## config.mk

```make
export PLATFORM = ihp-sg13g2
export DESIGN_NAME = power_sequencer
export DESIGN_NICKNAME = d
export VERILOG_FILES = /design/src/rtl/power_sequencer.sv
export SDC_FILE = /design/constraint.sdc
export NUM_CORES = 1
export LEC_CHECK = 0
export BUFFER_PORTS_ARGS = -buffer_cell sg13g2_buf_2
export CORE_MARGIN = 22
export CORE_UTILIZATION = 50
export CTS_CLUSTER_DIAMETER = 50
export DETAILED_ROUTE_END_ITERATION = 12
export HOLD_SLACK_MARGIN = 0.08
export PLACE_DENSITY = 0.69
export SETUP_SLACK_MARGIN = 0.2
export SLEW_MARGIN = 20
export SYNTH_ARGS = -nofsm -noshare
export SYNTH_HDL_FRONTEND = slang
export SYNTH_SLANG_ARGS = --single-unit
```

## constraint.sdc

```tcl
create_clock -name i_clk -period 3.15 [get_ports i_clk]
set_input_delay 0.4725 -clock i_clk [delete_from_list [all_inputs] [get_ports i_clk]]
set_output_delay 0.4725 -clock i_clk [all_outputs]
set_load 0.05 [all_outputs]
```

## src/rtl/power_sequencer.sv

```systemverilog
// power_sequencer: five-rail ordered power-up / reverse power-down sequencer.
// Rails are enabled 0 -> 4. Each rail must report power-good before the next
// rail is enabled. The last rail is followed by a settle period and then
// o_allGood. Shutdown sheds rails from the highest enabled one downwards.
// A fault (power-good timeout or dropout) drops every enable at once.
// Optional feature macro: PSEQ_AUTO_RETRY_EN. When it is defined, a fault
// with i_enable still high is retried after RETRY_DELAY cycles, at most
// three times in a row.
module power_sequencer #(
    parameter logic [31:0] TIMEOUT_CYCLES = 32'd1000,
    parameter logic [31:0] STEP_DELAY     = 32'd100,
    parameter logic [31:0] SETTLE_DELAY   = 32'd1000,
    parameter logic [31:0] RETRY_DELAY    = 32'd10000
) (
    input  logic       i_clk,
    input  logic       i_rst,
    input  logic       i_enable,
    input  logic [4:0] i_pg,
    output logic [4:0] o_en,
    output logic       o_allGood,
    output logic       o_fault,
    output logic [2:0] o_faultRail,
    output logic [1:0] o_faultCode,
    output logic [2:0] o_state
);

    typedef enum logic [2:0] {
        S_IDLE     = 3'd0,
        S_RAMP     = 3'd1,
        S_GAP      = 3'd2,
        S_SETTLE   = 3'd3,
        S_RUN      = 3'd4,
        S_SHUTDOWN = 3'd5,
        S_FAULT    = 3'd6
    } state_t;

    state_t      r_state;
    logic [2:0]  r_k;
    logic [31:0] r_cnt;
    logic [4:0]  r_good_mask;
    logic [4:0]  r_en;
    logic        r_all_good;
    logic        r_fault;
    logic [2:0]  r_fault_rail;
    logic [1:0]  r_fault_code;
`ifdef PSEQ_AUTO_RETRY_EN
    logic [1:0]  r_attempt;
`else
    logic        w_unused_retry;
    assign w_unused_retry = ^RETRY_DELAY;
`endif

    logic [4:0]  w_drop;
    logic        w_drop_any;
    logic [2:0]  w_drop_rail;
    logic [4:0]  w_en_shed;
    logic [4:0]  w_next_bit;
    logic        w_pg_cur;
    logic        w_monitor;
    logic        w_timeout;
    logic        w_fault_hit;
    logic        w_abort;
    logic [1:0]  w_fault_code;
    logic [2:0]  w_fault_rail;
    logic [31:0] w_cnt_inc;

    // A confirmed rail whose power-good has fallen is a dropout
    genvar gi;
    generate
        for (gi = 0; gi < 5; gi++) begin : g_drop
            assign w_drop[gi] = r_good_mask[gi] & ~i_pg[gi];
        end
    endgenerate

    assign w_drop_any = |w_drop;

    // Report the lowest rail that dropped out
    always_comb begin
        w_drop_rail = 3'd0;
        for (int i = 4; i >= 0; i--) begin
            if (w_drop[i]) begin
                w_drop_rail = 3'(i);
            end
        end
    end

    // Enable vector with its highest active rail removed (one shutdown step)
    always_comb begin
        w_en_shed = r_en;
        for (int i = 0; i < 5; i++) begin
            if (r_en[i]) begin
                w_en_shed    = r_en;
                w_en_shed[i] = 1'b0;
            end
        end
    end

    assign w_next_bit   = 5'd1 << (r_k + 3'd1);
    assign w_pg_cur     = i_pg[r_k];
    assign w_monitor    = (r_state == S_RAMP) || (r_state == S_GAP) ||
                          (r_state == S_SETTLE) || (r_state == S_RUN);
    assign w_timeout    = (r_state == S_RAMP) && !w_pg_cur &&
                          (r_cnt == TIMEOUT_CYCLES - 32'd1);
    assign w_fault_hit  = w_monitor && (w_drop_any || w_timeout);
    assign w_fault_code = w_drop_any ? 2'd2 : 2'd1;
    assign w_fault_rail = w_drop_any ? w_drop_rail : r_k;
    assign w_abort      = w_monitor && !i_enable;
    // Counter saturates rather than wrapping during long holds
    assign w_cnt_inc    = (r_cnt == 32'hFFFF_FFFF) ? r_cnt : r_cnt + 32'd1;

    // Sequencer FSM: fault beats enable drop, which beats normal progress
    always_ff @(posedge i_clk) begin
        if (i_rst) begin
            r_state      <= S_IDLE;
            r_k          <= 3'd0;
            r_cnt        <= 32'd0;
            r_good_mask  <= 5'd0;
            r_en         <= 5'd0;
            r_all_good   <= 1'b0;
            r_fault      <= 1'b0;
            r_fault_rail <= 3'd0;
            r_fault_code <= 2'd0;
`ifdef PSEQ_AUTO_RETRY_EN
            r_attempt    <= 2'd0;
`endif
        end else if (w_fault_hit) begin
            r_state      <= S_FAULT;
            r_en         <= 5'd0;
            r_all_good   <= 1'b0;
            r_fault      <= 1'b1;
            r_fault_code <= w_fault_code;
            r_fault_rail <= w_fault_rail;
            r_cnt        <= 32'd0;
        end else if (w_abort) begin
            // First shutdown step happens on the same edge as the request
            r_en       <= w_en_shed;
            r_all_good <= 1'b0;
            r_cnt      <= 32'd0;
            r_state    <= (w_en_shed == 5'd0) ? S_IDLE : S_SHUTDOWN;
        end else begin
            r_cnt <= w_cnt_inc;
            case (r_state)
                S_IDLE: begin
                    r_en        <= 5'd0;
                    r_good_mask <= 5'd0;
                    r_cnt       <= 32'd0;
                    r_k         <= 3'd0;
`ifdef PSEQ_AUTO_RETRY_EN
                    r_attempt   <= 2'd0;
`endif
                    if (i_enable) begin
                        r_state <= S_RAMP;
                        r_en    <= 5'b00001;
                    end
                end
                S_RAMP: begin
                    if (w_pg_cur) begin
                        r_good_mask[r_k] <= 1'b1;
                        r_cnt            <= 32'd0;
                        if (r_k == 3'd4) begin
                            if (SETTLE_DELAY == 32'd0) begin
                                r_state    <= S_RUN;
                                r_all_good <= 1'b1;
`ifdef PSEQ_AUTO_RETRY_EN
                                r_attempt  <= 2'd0;
`endif
                            end else begin
                                r_state <= S_SETTLE;
                            end
                        end else if (STEP_DELAY == 32'd0) begin
                            r_k  <= r_k + 3'd1;
                            r_en <= r_en | w_next_bit;
                        end else begin
                            r_state <= S_GAP;
                        end
                    end
                end
                S_GAP: begin
                    if (r_cnt == STEP_DELAY - 32'd1) begin
                        r_k     <= r_k + 3'd1;
                        r_en    <= r_en | w_next_bit;
                        r_cnt   <= 32'd0;
                        r_state <= S_RAMP;
                    end
                end
                S_SETTLE: begin
                    if (r_cnt == SETTLE_DELAY - 32'd1) begin
                        r_state    <= S_RUN;
                        r_all_good <= 1'b1;
                        r_cnt      <= 32'd0;
`ifdef PSEQ_AUTO_RETRY_EN
                        r_attempt  <= 2'd0;
`endif
                    end
                end
                S_RUN: begin
                    r_cnt <= 32'd0;
                end
                S_SHUTDOWN: begin
                    // Power-good and i_enable are deliberately ignored here
                    if (r_cnt == STEP_DELAY) begin
                        r_en  <= w_en_shed;
                        r_cnt <= 32'd0;
                        if (w_en_shed == 5'd0) begin
                            r_state <= S_IDLE;
                        end
                    end
                end
                S_FAULT: begin
                    if (!i_enable) begin
                        r_state      <= S_IDLE;
                        r_fault      <= 1'b0;
                        r_fault_code <= 2'd0;
                        r_fault_rail <= 3'd0;
                        r_cnt        <= 32'd0;
                    end
`ifdef PSEQ_AUTO_RETRY_EN
                    else if ((r_attempt != 2'd3) &&
                             ((RETRY_DELAY == 32'd0) || (r_cnt == RETRY_DELAY - 32'd1))) begin
                        r_state      <= S_RAMP;
                        r_k          <= 3'd0;
                        r_en         <= 5'b00001;
                        r_good_mask  <= 5'd0;
                        r_fault      <= 1'b0;
                        r_fault_code <= 2'd0;
                        r_fault_rail <= 3'd0;
                        r_cnt        <= 32'd0;
                        r_attempt    <= r_attempt + 2'd1;
                    end
`endif
                end
                default: begin
                    r_state <= S_IDLE;
                    r_en    <= 5'd0;
                    r_cnt   <= 32'd0;
                end
            endcase
        end
    end

    assign o_en        = r_en;
    assign o_allGood   = r_all_good;
    assign o_fault     = r_fault;
    assign o_faultRail = r_fault_rail;
    assign o_faultCode = r_fault_code;
    assign o_state     = r_state;

endmodule

```

==> results_dict.tcl, run 1 <==
set metrics [dict create \
    wl_um 11500 \
    p_per_area_nw_per_um2 227 \
    grt_pass1_vias 3202 \
    insertion_delay_ns 0.24 \
    netlist.area_leader.share_pct 41.8 \
    start_util_pct 51.9 \
    yosys_warnings 1 \
    cts-root-buf "buf_4" \
    criticalPathCategory "reg -> reg" \
    holdBufCountCts 0 \
    postCtsSetupRepairBufs 0 \
    finalHoldViolations 0 \
    yosys.cell_types.count 37 \
    status "complete, no violations" \
    syn_area_per_cell_um2 15.1 \
    rows 29 \
    syn2layout_area_growth_pct 8.41 \
    antenna_cells 0 \
    drt_iter0_drc 159 \
    htreeDepth 3 \
    final_net_count 513 \
    crit_path_max_incr_delay_ns 0.38 \
    path_cells "nor4_2 > nand4_1 > nor4_2 > a21oi_2 > nand2_2 > or2_1 > buf_1 > buf_1 > a21oi_1" \
    synthCells 428 \
    final_util_pct 56.3 \
    grt_max_degree 9 \
    clock.fmax_ghz 0.471 \
    num_io_pins 23 \
    nWellTaps 0 \
    vdd_drop_max_mv 3.03 \
    die_h_um 158 \
    place_hpwl_um 9020 \
    dp_slack_ns 1.03 \
    nFillCells 715 \
    synth_area_um2 6450 \
    gp_congestion 0.478 \
    p_total_mw 1.59 \
    final.setup.worst_slack_ns 1.03 \
    cts-buffers-inserted 9 \
    maxCapViolations 0 \
    critPathArrivalTime_ns 2.23 \
    grt_pass1_wl_um 18600 \
    core_area_um2 12400 \
    cts_repair_resize_count 0 \
    min_period_ns 2.12 \
    drive_gt1_share_pct 9.33 \
    ant_nets 0 \
    finalSetupViolCount 0 \
    drv_fanout 0 \
    cts.clk_slew.worst_paths_ns 0.06 \
    hp-class "reg -> reg" \
    post_dp_cell_area_um2 6850 \
    rsz0062_at_grt "false" \
    fin_skew_ns 0.0152 \
    antenna_found_initial 0 \
    yosys.area.top_type "dfrbpq_1" \
    grt_usage_pct 6.50 \
    dp.cells 494 \
    io_buffers 22 \
    crit_fanout 8 \
    multi_input_area_um2 3320 \
    firstDrtPassIters 4 \
    seq_area_um2 2690 \
    critical_path.slowest_cell "nor4_2" \
    drc 0 \
    synthTopCellsByArea "dfrbpq_1 42%, a21oi_1 8.0%, nor2_1 4.2%, nand2_1 3.4%, xnor2_1 3.2%" \
    slew_headroom_pct 81.5 \
    final_area_um2 6990 \
    required_ns 3.26 \
    fin_cells 504 \
    tritoncts "built" \
    vias 3057 \
    dieArea_um2 24800 \
    maxSlewViolCount 0 \
    routedWlPerCell_um 22.7 \
    clock_path_buffers 2 \
    cts.sinks 55 \
    startpoint_type "flop" \
    crit_path_end_kind "flop" \
    ys_ff_latch 55 \
    worst_pin_slew_ns 0.464 \
    timing.hold.ws_ns 0.300 \
    setup_tns_ns 0 \
    die_w_um 158 \
    p_leak_nw 361 \
    via_per_inst 6.07 \
    seq_area_frac_synth_pct 41.8 \
    grt-ovfl-total 0 \
    period_share_pct 67.4 \
]
## metal layers
metal | wire length (um) | up-vias | global-route usage [%]
Metal5 | 0 | - | 0
Metal4 | 270 | 0 | 0.0377
Metal3 | 5580 | 54 | 11.4
Metal2 | 5610 | 1365 | 14.9
Metal1 | - | 1638 | -
## where the power goes
part           switching [mW]  internal [mW]
combinational           0.223          0.114
clock                   0.150          0.107
sequential             0.0185          0.975
## synth_stat cells
master    count
xor2_1       10
nor3_2        3
mux2_1        3
nand3_1      20
o21ai_1      14
nor4_2        4
and3_2        2
buf_2         7
a21oi_1      57
dfrbpq_1     55
buf_16        1
a221oi_1      9
nand2_1      30
nand2_2       3
nand3b_1      4
and4_2        3
nand2b_1     10
nor3_1       15
nor4_1        9
tiehi         1
or4_1         2
or2_1         8
buf_1        19
and2_1       13
a22oi_1       5
and4_1        4
buf_8         2
a21oi_2       1
inv_1        13
nand4_1      11
buf_4         4
or3_1         4
and3_1        4
nor2_1       37
xnor2_1      14
a21o_1       13
nor2b_1      14
## layout by cell type, fill, tap and decap left out, drive strengths merged, types with 14 or more instances in the layout
cell     n
a21oi   58
buf     54
dfrbpq  55
inv     14
nand2   33
nand3   20
nor2    37
nor2b   14
nor3    18
o21ai   14
tiehi   55
xnor2   14
## final cells by class
type / instances / area share (%)
timing repair buffer: 45 / 5.24
clock inverter: 1 / 0.0779
inverter: 13 / 1.01
clock buffer: 9 / 1.87
tie: 55 / 5.71
multi-input combinational: 326 / 47.5
sequential: 55 / 38.5
## worst max-delay path, delay by kind of cell, from the launching register on
family / cells / cell delay (ns)
buf+inv: 2 / 0.40
simple gates: 5 / 1.08
flops: 1 / 0.22
compound gates: 2 / 0.28
## path summary, 6_finish.rpt
check	start	end	slack, ns	depth (start not counted)
setup / recovery	r_cnt[17]	r_cnt[10]	1.03	9
hold / removal	r_good_mask[0]	r_good_mask[0]	0.30	2
setup reg to reg	r_cnt[17]	r_cnt[10]	1.03	9
hold reg to reg	r_good_mask[0]	r_good_mask[0]	0.30	2
## logic make-up after synthesis
| family | synth area share (%) |
|---|---|
| buf+inv | 6.56 |
| compound gates | 15.6 |
| xor+xnor | 5.40 |
| simple gates | 29.7 |
| other cells | 0.113 |
| flops | 41.8 |
| mux | 0.844 |
## flip-flops by register name, indices dropped and copies added, names as in the netlist
| name | cells |
|---|---|
| o_fault | 1 |
| o_allGood | 1 |
| o_faultRail | 3 |
| o_en | 5 |
| r_good_mask | 5 |
| r_k | 3 |
| o_state | 3 |
| r_cnt | 32 |
| o_faultCode | 2 |
Power figures use the tool's default switching activity.
==> run 2: changes to the inputs <==
Clock period 3.15 ns to 2 ns, I/O delays scaled along.
==> results_dict.tcl, run 2 (synthesized netlist as in run 1, its figures left out) <==
set metrics [dict create \
    startpoint "r_cnt[25]" \
    period_share_pct 86.6 \
    antenna_cells 0 \
    required_ns 2.09 \
    p_leak_nw 354 \
    insertion_delay_ns 0.24 \
    firstDrtPassIters 4 \
    crit-reg2reg-launch "r_cnt[25]" \
    final_common_cell "a21oi_1" \
    fin_cells 515 \
    multi_input_area_um2 3350 \
    cts.sinks 55 \
    setup_tns_ns 0 \
    fin_skew_ns 0.00488 \
    worst_pin_slew_ns 0.318 \
    status "complete, no violations" \
    final_net_count 524 \
    largest_register_ffs 32 \
    rows 29 \
    finalSetupViolCount 0 \
    tritoncts "built" \
    syn2layout_area_growth_pct 10.4 \
    drive_gt1_share_pct 11.1 \
    dieArea_um2 24800 \
    dp.cells 496 \
    timing.hold.ws_ns 0.223 \
    dp_slack_ns 0.203 \
    core_area_um2 12400 \
    drt_iter0_drc 209 \
    drc 0 \
    startpoint_type "flop" \
    ant_nets 0 \
    clock.fmax_ghz 0.577 \
    pwr-share-clk_pct 16.1 \
    htreeDepth 3 \
    via_per_inst 6.10 \
    metal4_wirelength_um 383 \
    finalHoldViolations 0 \
    drv_fanout 0 \
    metal2_length_um 5870 \
    grt-ovfl-total 0 \
    power_frac_seq_pct 62.6 \
    slew_headroom_pct 87.3 \
    p_total_mw 2.50 \
    io_buffers 22 \
    place_hpwl_um 9070 \
    rsz0062_at_grt "false" \
    regMostFlops "r_cnt" \
    cts.clk_slew.worst_paths_ns 0.05 \
    grt_pass1_vias 3062 \
    final_util_pct 57.3 \
    worstHoldStart "i_rst" \
    vdd_drop_max_mv 4.22 \
    holdBufCountCts 0 \
    grt_usage_pct 6.57 \
    cts-root-buf "buf_4" \
    hp-class "in -> reg" \
    gp_congestion 0.479 \
    criticalPathCategory "reg -> reg" \
    switchingPower_mw 0.616 \
    final_cell_mix "57 x a21oi_1, 55 x dfrbpq_1, 55 x tiehi" \
    maxSlewViolCount 0 \
    routedWlPerCell_um 23.0 \
    seq_area_um2 2690 \
    die_h_um 158 \
    die_w_um 158 \
    clock_path_buffers 2 \
    crit_fanout 5 \
    start_util_pct 51.9 \
    post_dp_cell_area_um2 6880 \
    maxCapViolations 0 \
    crit_path_end_kind "flop" \
    antenna_found_initial 0 \
    min_period_ns 1.73 \
    final_area_um2 7120 \
    nFillCells 708 \
    cts-buffers-inserted 9 \
    critPathArrivalTime_ns 1.83 \
    metal3WireLength_um 5530 \
    grt_pass1_wl_um 18400 \
    wl_um 11800 \
    grt_max_degree 9 \
    nWellTaps 0 \
    power_frac_comb_pct 21.3 \
    vias 3141 \
    p_per_area_nw_per_um2 352 \
    p_sw_share_pct 24.6 \
    final.setup.worst_slack_ns 0.268 \
    p_int_mw 1.89 \
    num_io_pins 23 \
]
## run 2: critical path, stage by stage (launching register included)
cell and delay [ns]:
dfrbpq_1 0.23, nor4_1 0.20, nand2_2 0.15, or4_1 0.29
a221oi_1 0.26, and3_2 0.22, nand2_1 0.06, a221oi_1 0.16
## run 2: power by group through the flow
stage,sequential (mW),clock (mW),combinational (mW)
finish,1.57,0.403,0.534
global route,1.57,0.456,0.589
CTS,1.57,0.420,0.520
detailed placement,1.59,0,0.518
global placement,1.59,0,0.519
floorplan,1.62,0,0.367
## run 2: worst paths after layout
check                         to  slack, ns  cells past startpoint
hold / removal           o_fault       0.22                      2
hold reg to reg   r_good_mask[0]       0.30                      2
setup reg to reg      o_state[0]       0.27                      7
setup / recovery      o_state[0]       0.27                      7
## run 2: area by class of cell
class                   count  share of cell area (%)
flip-flops and latches     55                    37.8
clock inverters             1                  0.0764
multi-input cells         326                    47.0
tie cells                  55                    5.61
repair buffers             56                    6.65
clock buffers               9                    1.83
inverters                  13                   0.994
## run 2: timing repair
| action | in CTS | in global routing |
|---|---|---|
| setup buffers | 2 | 7 |
| setup endpoints to repair | 9 | 30 |
| gates resized for setup | 0 | 7 |
| pin swaps | 2 | 4 |
| endpoints found under the hold margin | 0 | 0 |
## run 2: routing by layer
layer   track usage (%)  up-vias  part of all wire, %
Metal5                0        -                 0.41
Metal4                0        2                  3.2
Metal1                -     1665                    -
Metal2             15.8     1417                   50
Metal3             11.0       57                   47
==> run 3: changes to the inputs <==
Settings changed: CORE_MARGIN 22 to not set, HOLD_SLACK_MARGIN 0.08 to not set, RECOVER_POWER set to 100.
==> results_dict.tcl, run 3 (synthesized netlist as in run 1, its figures left out) <==
set metrics [dict create \
    grt_pass1_wl_um 18900 \
    grt_usage_pct 7.27 \
    fin_skew_ns 0.0101 \
    num_io_pins 23 \
    min_period_ns 1.76 \
    rsz0062_at_grt "true" \
    setup_tns_ns 0 \
    final_common_cell "a21oi_1" \
    cts.clk_slew.worst_paths_ns 0.05 \
    die_h_um 149 \
    final_util_pct 56.9 \
    maxSlewViolCount 0 \
    clock_path_buffers 2 \
    nFillCells 702 \
    tritoncts "built" \
    antenna_cells 0 \
    dieArea_um2 22100 \
    final_net_count 524 \
    p_per_area_nw_per_um2 354 \
    drv_fanout 0 \
    routedWlPerCell_um 22.1 \
    ant_nets 0 \
    hp-class "in -> reg" \
    holdBufCountCts 0 \
    finalHoldViolations 0 \
    cts.sinks 55 \
    status "complete, no violations" \
    nWellTaps 0 \
    vias 3157 \
    insertion_delay_ns 0.24 \
    clock.fmax_ghz 0.567 \
    via_per_inst 6.13 \
    critPathArrivalTime_ns 1.88 \
    wl_um 11400 \
    p_leak_nw 355 \
    worst_pin_slew_ns 0.308 \
    cts-buffers-inserted 9 \
    io_buffers 22 \
    slew_headroom_pct 87.7 \
    place_hpwl_um 8830 \
    crit_fanout 8 \
    syn2layout_area_growth_pct 9.48 \
    required_ns 2.11 \
    final_cell_mix "57 x a21oi_1, 55 x dfrbpq_1, 55 x tiehi" \
    antenna_found_initial 0 \
    cts-root-buf "buf_4" \
    startpoint_type "flop" \
    largest_register_ffs 32 \
    vdd_drop_max_mv 4.35 \
    core_area_um2 12400 \
    htreeDepth 3 \
    finalSetupViolCount 0 \
    regMostFlops "r_cnt" \
    maxCapViolations 0 \
    firstDrtPassIters 4 \
    criticalPathCategory "reg -> reg" \
    period_share_pct 88.2 \
    start_util_pct 51.9 \
    drc 0 \
    grt_pass1_vias 3232 \
    crit_path_end_kind "flop" \
    die_w_um 149 \
    drive_gt1_share_pct 6.80 \
    grt-ovfl-total 0 \
    gp_congestion 0.466 \
    grt_max_degree 9 \
    drt_iter0_drc 147 \
    rows 29 \
]
-- run 3: cell count changes in the layout (fill, tap and decap cells not counted), moves of 2 or more --
cell    change
and3_1      +2
buf_2      -15
and3_2      -2
nor4_2      -2
buf_1      +15
nor4_1      +2
-- run 3: stage by stage --
step	hold slack (ns)	setup WS, ns	power [mW]	instance area, um2	instances
2_1_floorplan	0.262	0.383	1.99	6840	482
3_3_place_gp	0.278	0.248	2.11	6890	498
3_5_place_dp	0.279	0.187	2.11	6890	498
4_1_cts	0.218	0.212	2.51	7040	510
5_1_grt	0.213	0.0505	2.62	7060	515
6_report	0.228	0.236	2.50	7060	515
-- run 3: final timing paths --
kind	from	to	slack, ns	depth (start not counted)
hold / removal	i_rst	o_faultRail[1]	0.23	2
setup reg to reg	r_cnt[19]	r_cnt[13]	0.24	9
hold reg to reg	r_good_mask[0]	r_good_mask[0]	0.29	2
setup / recovery	r_cnt[19]	r_cnt[13]	0.24	9
-- run 3: metal layers --
metal   wire, um  part of all wire [%]  vias to the layer above  GRT usage [%]
Metal1         -                     -                     1661              -
Metal2      5490                    48                     1416           16.7
Metal3      5500                    48                       80           12.8
Metal4       406                   3.6                        0              0
Metal5         0                     0                        -              0
-- run 3: area by class of cell --
class | instances | area, um2 | share of cell area, %
multi-input cells | 326 | 3310 | 46.9
flip-flops and latches | 55 | 2690 | 38.2
repair buffers | 56 | 446 | 6.32
tie cells | 55 | 399 | 5.65
clock buffers | 9 | 131 | 1.85
inverters | 13 | 70.8 | 1.00
clock inverters | 1 | 5.44 | 0.0771
-- run 3: worst max-delay path: stages (launching register included) --
cell	delay [ns]
dfrbpq_1	0.23
nor4_2	0.15
nand4_1	0.13
buf_4	0.12
nor4_1	0.29
a21oi_2	0.19
nand2_2	0.11
or2_1	0.20
buf_2	0.17
a21oi_1	0.05
-- run 3: power breakdown --
| part | total (mW) | internal, mW | switching, mW |
|---|---|---|---|
| combinational | 0.527 | 0.180 | 0.347 |
| clock | 0.406 | 0.168 | 0.238 |
| sequential | 1.57 | 1.54 | 0.0331 |
-- run 3: repair_timing --
action / in CTS / in global routing
endpoints found under the hold margin: 0 / 0
setup buffers: 2 / 5
endpoints found under the setup margin: 1 / 36
pin swaps: 1 / 6
gates resized for setup: 0 / 5
